==> config.mk <==
export PLATFORM = asap7
export DESIGN_NAME = fetch_ifid_unit
export DESIGN_NICKNAME = d
export VERILOG_FILES = /design/src/rtl/fetch_ifid_unit.sv
export SDC_FILE = /design/constraint.sdc
export NUM_CORES = 1
export LEC_CHECK = 0
export BUFFER_PORTS_ARGS = -buffer_cell BUFx2_ASAP7_75t_R
export CORE_ASPECT_RATIO = 0.8
export CORE_UTILIZATION = 60
export CORNER = TC
export DETAILED_ROUTE_END_ITERATION = 8
export GPL_TIMING_DRIVEN = 0
export PLACE_DENSITY = 0.91
export RECOVER_POWER = 50
export SKIP_LAST_GASP = 1
export SLEW_MARGIN = 25
export SYNTH_ARGS = -nofsm -noshare
export SYNTH_HDL_FRONTEND = slang
export SYNTH_SLANG_ARGS = --single-unit
==> constraint.sdc <==
# times in ps, capacitances in fF
create_clock -name clk -period 1780 [get_ports clk]
set_clock_uncertainty 10 [all_clocks]
set_input_delay 89 -clock clk [delete_from_list [all_inputs] [get_ports clk]]
set_output_delay 89 -clock clk [all_outputs]
set_load 1 [all_outputs]
==> src/rtl/fetch_ifid_unit.sv <==
// Instruction-fetch front end: PC generation, synchronous imem request,
// IF/ID register with a one-entry skid buffer for stall and flush handling.
module fetch_ifid_unit #(
    parameter int unsigned      ISIZE    = 32,
    parameter int unsigned      ASIZE    = 32,
    parameter int unsigned      PC_INC   = 1,
    parameter logic [ASIZE-1:0] RESET_PC = '0,
    parameter int unsigned      CNT_W    = 16
) (
    input  logic             clk,
    input  logic             rst,
    input  logic             stall,
    input  logic             flush,
    input  logic [ASIZE-1:0] redirect_pc,
    output logic [ASIZE-1:0] imem_addr,
    output logic             imem_en,
    input  logic [ISIZE-1:0] imem_rdata,
    output logic [ISIZE-1:0] id_inst,
    output logic [ASIZE-1:0] id_pc,
    output logic             id_valid,
    output logic [CNT_W-1:0] flush_cnt
);

    logic [ASIZE-1:0] pc_q, pc_d;
    logic             inflight_q, inflight_d;
    logic [ASIZE-1:0] inflight_pc_q, inflight_pc_d;
    logic             skid_valid_q, skid_valid_d;
    logic [ISIZE-1:0] skid_inst_q, skid_inst_d;
    logic [ASIZE-1:0] skid_pc_q, skid_pc_d;
    logic [ISIZE-1:0] id_inst_q, id_inst_d;
    logic [ASIZE-1:0] id_pc_q, id_pc_d;
    logic             id_valid_q, id_valid_d;
    logic [CNT_W-1:0] flush_cnt_q, flush_cnt_d;

    logic fetch_en;
    logic resp_live;

    assign fetch_en  = !stall && !flush && !rst;
    assign resp_live = inflight_q && !flush;

    assign imem_addr = pc_q;
    assign imem_en   = fetch_en;
    assign id_inst   = id_inst_q;
    assign id_pc     = id_pc_q;
    assign id_valid  = id_valid_q;
    assign flush_cnt = flush_cnt_q;

    always_comb begin
        pc_d          = pc_q;
        inflight_d    = fetch_en;
        inflight_pc_d = inflight_pc_q;
        if (flush) begin
            pc_d = redirect_pc;
        end else if (fetch_en) begin
            pc_d = pc_q + ASIZE'(PC_INC);
        end
        if (fetch_en) begin
            inflight_pc_d = pc_q;
        end
    end

    // Issue stops during stall, so the skid never holds more than the one
    // response that was already in flight when the stall began.
    always_comb begin
        skid_valid_d = skid_valid_q;
        skid_inst_d  = skid_inst_q;
        skid_pc_d    = skid_pc_q;
        id_inst_d    = id_inst_q;
        id_pc_d      = id_pc_q;
        id_valid_d   = id_valid_q;
        if (flush) begin
            id_valid_d   = 1'b0;
            skid_valid_d = 1'b0;
        end else if (stall) begin
            if (resp_live) begin
                skid_valid_d = 1'b1;
                skid_inst_d  = imem_rdata;
                skid_pc_d    = inflight_pc_q;
            end
        end else if (skid_valid_q) begin
            id_inst_d    = skid_inst_q;
            id_pc_d      = skid_pc_q;
            id_valid_d   = 1'b1;
            skid_valid_d = 1'b0;
        end else if (resp_live) begin
            id_inst_d  = imem_rdata;
            id_pc_d    = inflight_pc_q;
            id_valid_d = 1'b1;
        end else begin
            id_valid_d = 1'b0;
        end
    end

    always_comb begin
        flush_cnt_d = flush_cnt_q;
        if (flush && (flush_cnt_q != '1)) begin
            flush_cnt_d = flush_cnt_q + CNT_W'(1);
        end
    end

    always_ff @(posedge clk or posedge rst) begin
        if (rst) begin
            pc_q          <= RESET_PC;
            inflight_q    <= 1'b0;
            inflight_pc_q <= '0;
            skid_valid_q  <= 1'b0;
            skid_inst_q   <= '0;
            skid_pc_q     <= '0;
            id_inst_q     <= '0;
            id_pc_q       <= '0;
            id_valid_q    <= 1'b0;
            flush_cnt_q   <= '0;
        end else begin
            pc_q          <= pc_d;
            inflight_q    <= inflight_d;
            inflight_pc_q <= inflight_pc_d;
            skid_valid_q  <= skid_valid_d;
            skid_inst_q   <= skid_inst_d;
            skid_pc_q     <= skid_pc_d;
            id_inst_q     <= id_inst_d;
            id_pc_q       <= id_pc_d;
            id_valid_q    <= id_valid_d;
            flush_cnt_q   <= flush_cnt_d;
        end
    end

endmodule

* After elaboration in Yosys (flattened, before gate mapping) *
Cells that the tools add are included.

storage, ports and cells
  register bits = 211
  latch bits = 0
  RAM bits = 0
  bits in read-only memories = 0
  bits of input ports = 68
  output and inout bits = 114
  word-level logic and storage cells = 41
  memories = 0

operators by class
  add/subtract/negate cells = 2
  $mul = 0
  div/mod/pow operators = 0
  order comparisons = 0
  eq/ne operators = 3
  shift-type cells = 0
  muxes and demuxes = 13
  bitwise logic cells = 2
  reduce and logical (&&, ||, !) cells = 11

operator list
  operator                                       count
  2-to-1 mux 32 bit                              6
  adder 32 x 1 -> 32 bit, second input constant  1
  adder 16 x 1 -> 16 bit, second input constant  1
  != test 16 bit, second input constant          1
  2-to-1 mux 1 bit                               7
  AND reduction 3 bit                            2
  logical AND 1 bit                              4
  nonzero test 2 bit                             2
  logical NOT 1 bit                              3
  != test 3 x 1 -> 1 bit, second input constant  1
  != test 2 x 1 -> 1 bit, second input constant  1
  NOT 1 bit                                      2

* Logic depth before layout (Yosys ltp) *
Gate-level depths: netlist of run 1.

  depth in word-level cells = 6
  gate-level depth with buffers = 8
  depth with buffers taken out = 5

* Worst setup path before layout of run 1 *
No wires, ideal clock.

  kind = register to register
  start point = reg flush_cnt_q[1] (netlist: flush_cnt[1])
  end point = reg flush_cnt_q[14] (netlist: flush_cnt[14])
  arrival = 298.7 ps
  data required time = 1751.2 ps
  slack = 1452.5 ps
  stages on the path, launching flop included = 7
  buffers on the path = 1
  period minus slack after synthesis = 327.5 ps
  cells stage by stage = DFFASRHQNx1 OR4x1 BUFx2 OR4x1 OR5x1 OR3x1 XNOR2x2

between the ends
  word-level cells in the longest chain between the ends = 2
  elaborated cells on any way between the ends = 3
  those cells by class = add/sub (1); eq/ne (1); reduce/logical (1)

RTL lines
  what                                                            RTL line  source
  start: declaration                                              33        logic [CNT_W-1:0] flush_cnt_q, flush_cnt_d;
  start signal: assignment                                        123       flush_cnt_q <= flush_cnt_d;
  branches (longest 2 deep; another with adder 16 x 1 -> 16 bit)  -

Parallel ways; which one is timed is not known.
A chain may end at the register's enable or synchronous reset.

* Worst setup path in the final report of run 1 *
  start point = in rst
  end point = out imem_en

between the ends
  word-level cells in the longest chain between the ends = 2

RTL lines
  what                         RTL line  source
  start: declaration           11        input logic rst,
  logical NOT 1 bit (no line)  -
  logical AND 1 bit            38        assign fetch_en = !stall && !flush && !rst;
  end: declaration             16        output logic imem_en,

No other way between the ends.

==> results.json, run 1 <==
{
  "status": "finished clean",
  "max-vdd-ir-drop_uv": 728,
  "port_buffers": 180,
  "die_height_um": 16.1,
  "grtUsageTotal_pct": 12.3,
  "core.rowCount": 52,
  "fin_crit_sh_pct": 23.2,
  "area_of_combinational_cells_with_multiple_inputs_um2": 58.2,
  "synth.avg_cell_area_um2": 0.147,
  "viasPerCell": 7.21,
  "synthToLayoutAreaGrowth_pct": 22.3,
  "synth_seq_area_share_pct": 53.4,
  "netlist_area_um2": 150,
  "dieArea_um2": 317,
  "report.final.slew_viol_count": 0,
  "final_nets": 1516,
  "endpoint_kind": "output port",
  "cts_htree_levels": 1,
  "clk_root_buffer_cell": "BUFx4",
  "route.detailed.wl_per_inst_um": 2.10,
  "yosys.area.top_type_share_pct": 53.4,
  "finalInstanceArea_um2": 183,
  "yosys_register_bits": 211,
  "placed_cell_area_um2": 177,
  "power.clock.fraction_pct": 30.2,
  "timing.setup.critical_path_class": "input pin to output port",
  "grt_pass1_vias": 10200,
  "critical_path_peak_fanout": 11,
  "synth.area.top_cells": "DFFASRHQNx1 (53%), NAND2x1 (9.2%), OA21x2 (6.2%), AO21x1 (6.1%), OA211x2 (5.1%)",
  "cts.reportedPaths.clkPinSlew_ps": 16,
  "rsz0062_at_grt": "no",
  "insertedDiodeCount": 0,
  "internal_power_uw": 298,
  "clock_path_buffers": 3,
  "routability_congestion_estimate": 0.564,
  "syn_inst": 1020,
  "seq_area_um2": 80.0,
  "place.detailed.instances": 1519,
  "timing.final.hold_violations": 0,
  "timing.hold.worst.class": "input pin to register",
  "fmaxAchievable_mhz": 2420,
  "grt_first_pass_wirelength_um": 5180,
  "place_hpwl_um": 2430,
  "setup-tns-final_ps": 0,
  "design.portCount": 182,
  "cts_resized": 0,
  "p_per_area_nw_per_um2": 2290,
  "power.leakage_nw": 124,
  "finalSetupViolations": 0,
  "placeableCoreArea_um2": 247,
  "instances_no_fill": 1570,
  "synth.yosys.warnings": 1,
  "swShare_pct": 29.0,
  "initialDrtViolationCount": 378,
  "initial_core_utilization_pct": 60.6,
  "tightest_slew_ps": 217,
  "count_of_clock_tree_sinks": 211,
  "synth_area_leader_cell": "DFFASRHQNx1",
  "grt_start_max_net_pins": 47,
  "ant_nets": 0,
  "sequentialPowerShare_pct": 44.7,
  "detail_route.first_pass.iterations": 4,
  "cts_tree": "done",
  "slew_headroom_pct": 32.1,
  "switching_power_uw": 122,
  "drt_drc_violations_left": 0,
  "crit_arrival_ps": 313,
  "sum_of_overflow_across_all_layers_after_global_routing": 0,
  "post_route_utilization_pct": 74.1,
  "layout_min_cycle_time_ps": 412,
  "yosys.cell_types.count": 27,
  "die_width_um": 19.7,
  "drv_cap": 0,
  "vias": 11300,
  "post_route_cells_drive_above_1_share_pct": 33.1,
  "critical_path_required_ps": 1681,
  "detail_route.wirelength_um": 3300,
  "clock_latency_ps": 99,
  "cts_buffers": 25,
  "fillCellCount": 1151,
  "power.combinational.fraction_pct": 25.2,
  "crit_start_category": "input pin"
}
==> what timing repair did <==
action	4_1_cts	5_1_grt
endpoints found under the hold margin	10	5
setup buffers	0	0
hold buffers	1	5
endpoints found under the setup margin	0	0
==> sequential cells by signal (all words and copies together), names as in the netlist <==
register / flops
id_valid: 1
inflight_q: 1
inflight_pc_q: 32
id_pc: 32
skid_pc_q: 32
id_inst: 32
skid_inst_q: 32
skid_valid_q: 1
flush_cnt: 16
imem_addr: 32
==> synth_stat cells <==
| cell | instances |
|---|---|
| DFFASRHQNx1 | 211 |
| NAND2x1 | 157 |
| INVx1 | 155 |
| AO21x1 | 105 |
| OA21x2 | 91 |
| OA211x2 | 66 |
| BUFx2 | 62 |
| NOR2x1 | 26 |
| OR3x1 | 23 |
| OR4x1 | 19 |
| AO221x1 | 16 |
| AO32x1 | 12 |
| XNOR2x2 | 12 |
| AND2x2 | 10 |
| AOI21x1 | 9 |
| OR5x1 | 8 |
| AND3x1 | 7 |
| OAI21x1 | 7 |
| AND4x1 | 6 |
| OR2x2 | 6 |
| AND5x1 | 3 |
| NOR3x1 | 3 |
| INVx2 | 2 |
| AO22x1 | 1 |
| BUFx3 | 1 |
| BUFx4 | 1 |
| TIEHIx1 | 1 |
==> placed cells by master (no fill, tap or decap) <==
master and n:
BUFx2 256, AND4x1 6, AO32x1 12, AO221x1 16
XNOR2x2 12, AO22x1 1, BUFx8 31, AND5x1 3
AND2x2 10, BUFx4 4, OA21x2 91, AO21x1 105
INVx3 2, NOR2x1 26, OR3x1 23, OR5x1 8
AOI21x1 9, OR2x2 6, NOR3x1 3, BUFx3 1
OAI21x1 7, OA211x2 66, TIEHIx1 211, BUFx10 6
OR4x1 19, NAND2x1 157, AND3x1 7, INVx1 157
DFFASRHQNx1 211
==> power by group through the flow <==
| stage | combinational (mW) | clock, mW | sequential, mW |
|---|---|---|---|
| 3_3_place_gp | 0.103 | 0 | 0.191 |
| 4_1_cts | 0.107 | 0.127 | 0.188 |
| 5_1_grt | 0.111 | 0.132 | 0.190 |
| 3_5_place_dp | 0.106 | 0 | 0.190 |
| 2_1_floorplan | 0.0741 | 0 | 0.189 |
| 6_report | 0.106 | 0.127 | 0.188 |
==> area by class of cell <==
class | instances | share of cell area, %
Timing Repair Buffer | 191 | 7.60
Buffer | 64 | 2.57
Tap cell | 104 | 1.66
Tie cell | 211 | 5.04
Clock inverter | 2 | 0.0796
Clock buffer | 43 | 3.91
Multi-Input combinational cell | 587 | 31.7
Inverter | 157 | 3.75
Sequential cell | 211 | 43.7
==> per-stage QoR <==
| stage | hold WS [ps] | setup WS (ps) | total power [mW] |
|---|---|---|---|
| after CTS | 2.13 | 1387 | 0.422 |
| after global placement | 50.6 | 930 | 0.294 |
| after global routing | 0.0273 | 1359 | 0.433 |
| after floorplan | 45.1 | 1102 | 0.263 |
| after detailed placement | 51.2 | 1400 | 0.297 |
| final | 4.37 | 1368 | 0.420 |
==> worst paths after layout <==
kind	end	slack (ps)	startpoint	depth (start not counted)
setup / recovery	imem_en	1368	rst	7
hold / removal	skid_inst_q[12]	4	imem_rdata[12]	2
setup reg to reg	flush_cnt[14]	1438	flush_cnt[1]	6
hold reg to reg	id_valid	53	id_valid	1
max in group asynchronous	id_pc[4]	1458	rst	5
min in group asynchronous	imem_addr[23]	30	rst	3
==> critical path, cell delays in order <==
cell and delay (ps):
BUFx2 15, BUFx2 25, OR3x1 32, BUFx2 28
INVx1 40, BUFx2 50, BUFx2 29
==> layer usage <==
layer | wire length (µm) | vias up | global-route usage, %
M3 | 1510 | 1123 | 23.3
M2 | 1080 | 6036 | 31.3
M5 | 103 | 0 | 2.30
M1 | - | 4045 | -
M7 | 0 | - | 0
M6 | 0 | 0 | 0
M4 | 609 | 123 | 4.04
==> logic make-up after synthesis <==
| family | Yosys count | synth area share, % |
|---|---|---|
| DFF | 211 | 53.4 |
| xor gates and xnor gates | 12 | 1.28 |
| other | 1 | 0.0292 |
| and+or+nand+nor | 268 | 16.3 |
| buffers and inverters | 221 | 7.75 |
| AOI/OAI and AO/OA | 307 | 21.3 |
(Power assumes the default switching activity.)
==> run 2: changes to the inputs <==
--- a/config.mk
+++ b/config.mk
@@ -7,11 +7,11 @@
 export LEC_CHECK = 0
 export BUFFER_PORTS_ARGS = -buffer_cell BUFx2_ASAP7_75t_R
 export CORE_ASPECT_RATIO = 0.8
-export CORE_UTILIZATION = 60
+export CORE_UTILIZATION = 58
 export CORNER = TC
 export DETAILED_ROUTE_END_ITERATION = 8
 export GPL_TIMING_DRIVEN = 0
-export PLACE_DENSITY = 0.91
+export PLACE_DENSITY = 0.88
 export RECOVER_POWER = 50
 export SKIP_LAST_GASP = 1
 export SLEW_MARGIN = 25
==> constraint.sdc (replaced) <==
# times in ps, capacitances in fF
create_clock -name clk -period 410 [get_ports clk]
set_clock_uncertainty 10 [all_clocks]
set_input_delay 20.5 -clock clk [delete_from_list [all_inputs] [get_ports clk]]
set_output_delay 20.5 -clock clk [all_outputs]
set_load 1 [all_outputs]
==> run 2 against run 1 <==
- the run now ends with max-slew violations unresolved
- global-route usage increased by 2.2 points
- utilization grew 5.7 points
- combinational power rose to 5.0 times the previous value
- critical path type is now register to register
- largest power group unchanged
- highest routed layer unchanged
==> results.json, run 2 (synthesis gave the netlist of run 1 again) <==
{
  "global_routing_m4_resource_utilization_pct": 3.62,
  "detail_route.first_pass.iterations": 4,
  "tightest_slew_ps": 355,
  "layout_common_cells": "BUFx2 (517), DFFASRHQNx1 (211), TIEHIx1 (211), NAND2x1 (157), INVx1 (156)",
  "count_of_clock_tree_sinks": 211,
  "switching_power_uw": 561,
  "placed_cell_area_um2": 177,
  "routability_congestion_estimate": 0.569,
  "vias": 13000,
  "max-vdd-ir-drop_uv": 2870,
  "setup-tns-final_ps": 0,
  "m3_wirelength_um": 1990,
  "power.leakage_nw": 141,
  "cts_resized": 0,
  "drv_cap": 0,
  "rsz0062_at_grt": "no",
  "clk_root_buffer_cell": "BUFx4",
  "post_route_cells_drive_above_1_share_pct": 43.1,
  "ant_nets": 0,
  "fillCellCount": 1019,
  "cts_buffers": 25,
  "grt_start_max_net_pins": 76,
  "detail_route.wirelength_um": 3990,
  "startpoint_of_the_most_critical_register_to_register_path": "imem_addr[10]",
  "cts_htree_levels": 1,
  "postCtsSetupRepairBufs": 0,
  "grt_first_pass_wirelength_um": 6180,
  "critical_path_peak_fanout": 9,
  "internal_power_mw": 1.28,
  "timing.hold.worst.class": "input pin to register",
  "power.clock.fraction_pct": 26.9,
  "layout_commonest_cell": "BUFx2",
  "crit_start_category": "register",
  "fmaxAchievable_mhz": 2770,
  "synthToLayoutAreaGrowth_pct": 34.2,
  "grt.m3_usage_pct": 30.5,
  "busiest_grt_layer": "M2",
  "violations": "max-slew violations",
  "critical_path_required_ps": 490,
  "layout_min_cycle_time_ps": 361,
  "cts_tree": "done",
  "report.final.slew_viol_count": 76,
  "cts.reportedPaths.clkPinSlew_ps": 16,
  "worstSetupStartpoint": "imem_addr[10]",
  "sum_of_overflow_across_all_layers_after_global_routing": 0,
  "place_hpwl_um": 2450,
  "status": "finished, violations left",
  "insertedDiodeCount": 0,
  "finalPower_mw": 1.84,
  "design.portCount": 182,
  "initialDrtViolationCount": 508,
  "die_width_um": 20.0,
  "grt_pass1_vias": 11900,
  "dieArea_um2": 327,
  "slew_headroom_pct": -10.8,
  "global_route_track_usage_on_m2_pct": 33.8,
  "timing.final.hold_violations": 0,
  "timing.hold.worst.start": "imem_rdata[16]",
  "power.combinational.fraction_pct": 28.7,
  "fin_crit_sh_pct": 88.0,
  "endpoint_kind": "register",
  "placeableCoreArea_um2": 252,
  "initial_core_utilization_pct": 59.5,
  "swShare_pct": 30.5,
  "die_height_um": 16.4,
  "viasPerCell": 7.14,
  "p_per_area_nw_per_um2": 9170,
  "crit_arrival_ps": 441,
  "timing.setup.critical_path_class": "register to register",
  "grtUsageTotal_pct": 14.5,
  "wl_m2_um": 1220,
  "core.rowCount": 52,
  "port_buffers": 180,
  "sequentialPowerShare_pct": 44.4,
  "finalInstanceArea_um2": 201,
  "final_nets": 1775,
  "m4WireLength_um": 638,
  "clock_path_buffers": 3,
  "drt_drc_violations_left": 0,
  "finalSetupViolations": 0,
  "clock_latency_ps": 97,
  "route.detailed.wl_per_inst_um": 2.19
}
## run 2: path summary, 6_finish.rpt
path	end	slack [ps]	cells past startpoint
max	imem_addr[22]	49	7
min	skid_inst_q[16]	7	6
max reg2reg	imem_addr[22]	49	7
min reg2reg	id_valid	51	1
max in group asynchronous	id_inst[12]	59	8
min in group asynchronous	imem_addr[28]	49	7
## run 2: routing by layer
metal  vias to the layer above  share of wire, %
M1                        4559                 -
M2                        6844                30
M7                           -                 0
M5                           0               3.7
M6                           0                 0
M4                         193                16
M3                        1440                50
## run 2: metrics by stage
step | hold WS, ps | setup WS [ps] | util [%] | cells
finish | 7.39 | 49.4 | 79.9 | 1825
floorplan | 21.2 | 82.5 | - | 1230
detailed placement | 36.8 | 67.6 | 70.1 | 1517
global route | 1.56 | 47.6 | 79.9 | 1825
global placement | 39.2 | -15.6 | 69.6 | 1514
CTS | 0.667 | 55.8 | 80.2 | 1821
## run 2: area by class of cell
cell class / instances / area (µm²) / share of cell area (%)
timing repair buffer: 450 / 32.8 / 16.3
clock inverter: 4 / 0.335 / 0.167
tie: 211 / 9.23 / 4.59
clock buffer: 37 / 5.86 / 2.92
buffer: 64 / 4.71 / 2.34
tap: 104 / 3.03 / 1.51
multi-input combinational: 587 / 58.2 / 28.9
inverter: 157 / 6.88 / 3.42
sequential: 211 / 80.0 / 39.8
## run 2: critical path: stages (launching register included)
cell and delay (ps):
DFFASRHQNx1 75, OR4x1 52, OR5x1 49, BUFx3 28
OR4x1 55, OA211x2 38, OR3x1 27, BUFx2 19
## run 2: power groups by stage
stage                     clock network [mW]  logic, mW  registers [mW]
after floorplan                            0      0.322           0.815
after global routing                   0.514      0.554           0.825
after detailed placement                   0      0.460           0.826
after global placement                     0      0.448           0.827
after CTS                              0.493      0.523           0.815
final                                  0.495      0.529           0.818
## run 2: repair_timing
action,CTS,global route
endpoints found under the hold margin,265,4
hold buffers,263,4
setup endpoints to repair,0,0
==> run 3: changes to the inputs <==
--- a/config.mk
+++ b/config.mk
@@ -7,11 +7,11 @@
 export LEC_CHECK = 0
 export BUFFER_PORTS_ARGS = -buffer_cell BUFx2_ASAP7_75t_R
 export CORE_ASPECT_RATIO = 0.8
-export CORE_UTILIZATION = 58
+export CORE_UTILIZATION = 60
 export CORNER = TC
 export DETAILED_ROUTE_END_ITERATION = 8
 export GPL_TIMING_DRIVEN = 0
-export PLACE_DENSITY = 0.88
+export PLACE_DENSITY = 0.91
 export RECOVER_POWER = 50
 export SKIP_LAST_GASP = 1
 export SLEW_MARGIN = 25
==> constraint.sdc (replaced) <==
# times in ps, capacitances in fF
create_clock -name clk -period 440 [get_ports clk]
set_clock_uncertainty 10 [all_clocks]
set_input_delay 22 -clock clk [delete_from_list [all_inputs] [get_ports clk]]
set_output_delay 22 -clock clk [all_outputs]
set_load 1 [all_outputs]
==> run 3 against run 2 <==
- the run still ends with max-slew violations unresolved
- register-to-register slack better by 29 ps
- clock power down 14%
- die area down 3.0%
- routed wire length down 1.3%
- design area down 0.84%
- sequential power down 6.7%
- maximum frequency down 0.27%
- critical endpoint unchanged
- largest cell class unchanged
==> results.json, run 3 (synthesis gave the netlist of run 1 again) <==
{
  "status": "finished, violations left",
  "violations": "max-slew violations",
  "internal_power_mw": 1.17,
  "timing.critical_path.slowest_stage_cell": "DFFASRHQNx1",
  "initialDrtViolationCount": 467,
  "report.final.slew_viol_count": 171,
  "wl_m2_um": 1120,
  "place_hpwl_um": 2440,
  "layout_min_cycle_time_ps": 362,
  "post_route_cells_drive_above_1_share_pct": 42.5,
  "switching_power_uw": 508,
  "placeableCoreArea_um2": 247,
  "die_height_um": 16.1,
  "dieArea_um2": 317,
  "cpMostUsedCell": "OR4x1",
  "fin_crit_sh_pct": 82.2,
  "final_nets": 1757,
  "crit_start_category": "register",
  "max-vdd-ir-drop_uv": 2820,
  "ant_nets": 0,
  "timing.setup.critical_path_class": "register to register",
  "setup-tns-final_ps": 0,
  "power.combinational.fraction_pct": 29.2,
  "p_per_area_nw_per_um2": 8430,
  "design.portCount": 182,
  "layout_common_cells": "BUFx2 (505), DFFASRHQNx1 (211), TIEHIx1 (211), NAND2x1 (157), INVx1 (155)",
  "cts_resized": 0,
  "initial_core_utilization_pct": 60.6,
  "vias": 13100,
  "critical_path_required_ps": 519,
  "finalSetupViolations": 0,
  "cts_buffers": 24,
  "detail_route.first_pass.iterations": 4,
  "grt_first_pass_wirelength_um": 6150,
  "swShare_pct": 30.3,
  "sum_of_overflow_across_all_layers_after_global_routing": 0,
  "viasPerCell": 7.24,
  "grt_start_max_net_pins": 89,
  "detail_route.wirelength_um": 3940,
  "postCtsSetupRepairBufs": 0,
  "drv_cap": 0,
  "cts_htree_levels": 1,
  "tightest_slew_ps": 391,
  "timing.final.hold_violations": 0,
  "critical_path_peak_fanout": 9,
  "clock_latency_ps": 95,
  "cts_tree": "done",
  "grtUsageTotal_pct": 14.8,
  "ctsHoldBuffers": 251,
  "grt_pass1_vias": 11900,
  "cts.reportedPaths.clkPinSlew_ps": 16,
  "crit_path_max_incr_delay_ps": 75,
  "insertedDiodeCount": 0,
  "routability_congestion_estimate": 0.562,
  "crit_arrival_ps": 441,
  "drt_drc_violations_left": 0,
  "count_of_clock_tree_sinks": 211,
  "clk_root_buffer_cell": "BUFx4",
  "port_buffers": 180,
  "rsz0062_at_grt": "no",
  "endpoint_kind": "register",
  "m4WireLength_um": 707,
  "slew_headroom_pct": -22.3,
  "clock_path_buffers": 3,
  "core.rowCount": 52,
  "fmaxAchievable_mhz": 2770,
  "worstPathCellList": "OR4x1, OR5x1, BUFx3, OR4x1, OA211x2, OR3x1, BUFx2",
  "power.clock.fraction_pct": 25.4,
  "sequentialPowerShare_pct": 45.4,
  "die_width_um": 19.7,
  "timing.hold.worst.class": "input pin to register",
  "finalPower_mw": 1.68,
  "route.detailed.wl_per_inst_um": 2.18,
  "synthToLayoutAreaGrowth_pct": 33.1,
  "m3_wirelength_um": 1970,
  "power.leakage_nw": 139,
  "layout_commonest_cell": "BUFx2"
}
==> run 3: path summary, 6_finish.rpt <==
check,start,end,slack (ps),cells past startpoint
setup / recovery,imem_addr[14],imem_addr[22],78,7
hold / removal,redirect_pc[10],imem_addr[10],6,6
setup reg to reg,imem_addr[14],imem_addr[22],78,7
hold reg to reg,id_valid,id_valid,50,1
max in group asynchronous,rst,id_inst[12],234,6
min in group asynchronous,rst,imem_addr[23],49,6
==> run 3: final cells by class <==
class	count	area, µm²
flip-flops and latches	211	80.0
multi-input cells	587	58.2
fillers	929	47.8
repair buffers	433	31.6
tie cells	211	9.23
inverters	157	6.98
clock buffers	39	5.64
plain buffers	64	4.71
well taps	104	3.03
==> run 3: layer usage <==
metal | track usage, % | part of all wire (%) | vias up
M5 | 3.43 | 3.6 | 2
M4 | 4.09 | 18 | 172
M3 | 31.0 | 50 | 1516
M7 | 0 | 0 | -
M2 | 34.2 | 28 | 6856
M1 | - | - | 4522
M6 | 0 | 0 | 0
==> run 3: per-stage QoR <==
step                std cells  area [µm²]  setup WS [ps]  utilization [%]  hold WS [ps]
global route             1806         199           75.4             80.6         0.183
detailed placement       1516         176           99.6             71.3          40.7
global placement         1514         175           19.1             70.9          40.5
CTS                      1806         200           85.0             80.9         0.530
finish                   1806         199           78.4             80.6          6.14
floorplan                1230         159            112                -          22.7
==> run 3: worst max-delay path, delay by kind of cell, from the launching register on <==
kind                   cells  cell delay [ps]
and+or+nand+nor            4              184
buffers and inverters      2               46
DFF                        1               75
AOI/OAI and AO/OA          1               38
==> run 3: power groups by stage <==
stage | logic, mW | registers [mW] | clock network [mW]
after floorplan | 0.300 | 0.760 | 0
after CTS | 0.483 | 0.760 | 0.426
after global routing | 0.513 | 0.769 | 0.445
final | 0.490 | 0.763 | 0.426
after global placement | 0.417 | 0.770 | 0
after detailed placement | 0.427 | 0.770 | 0
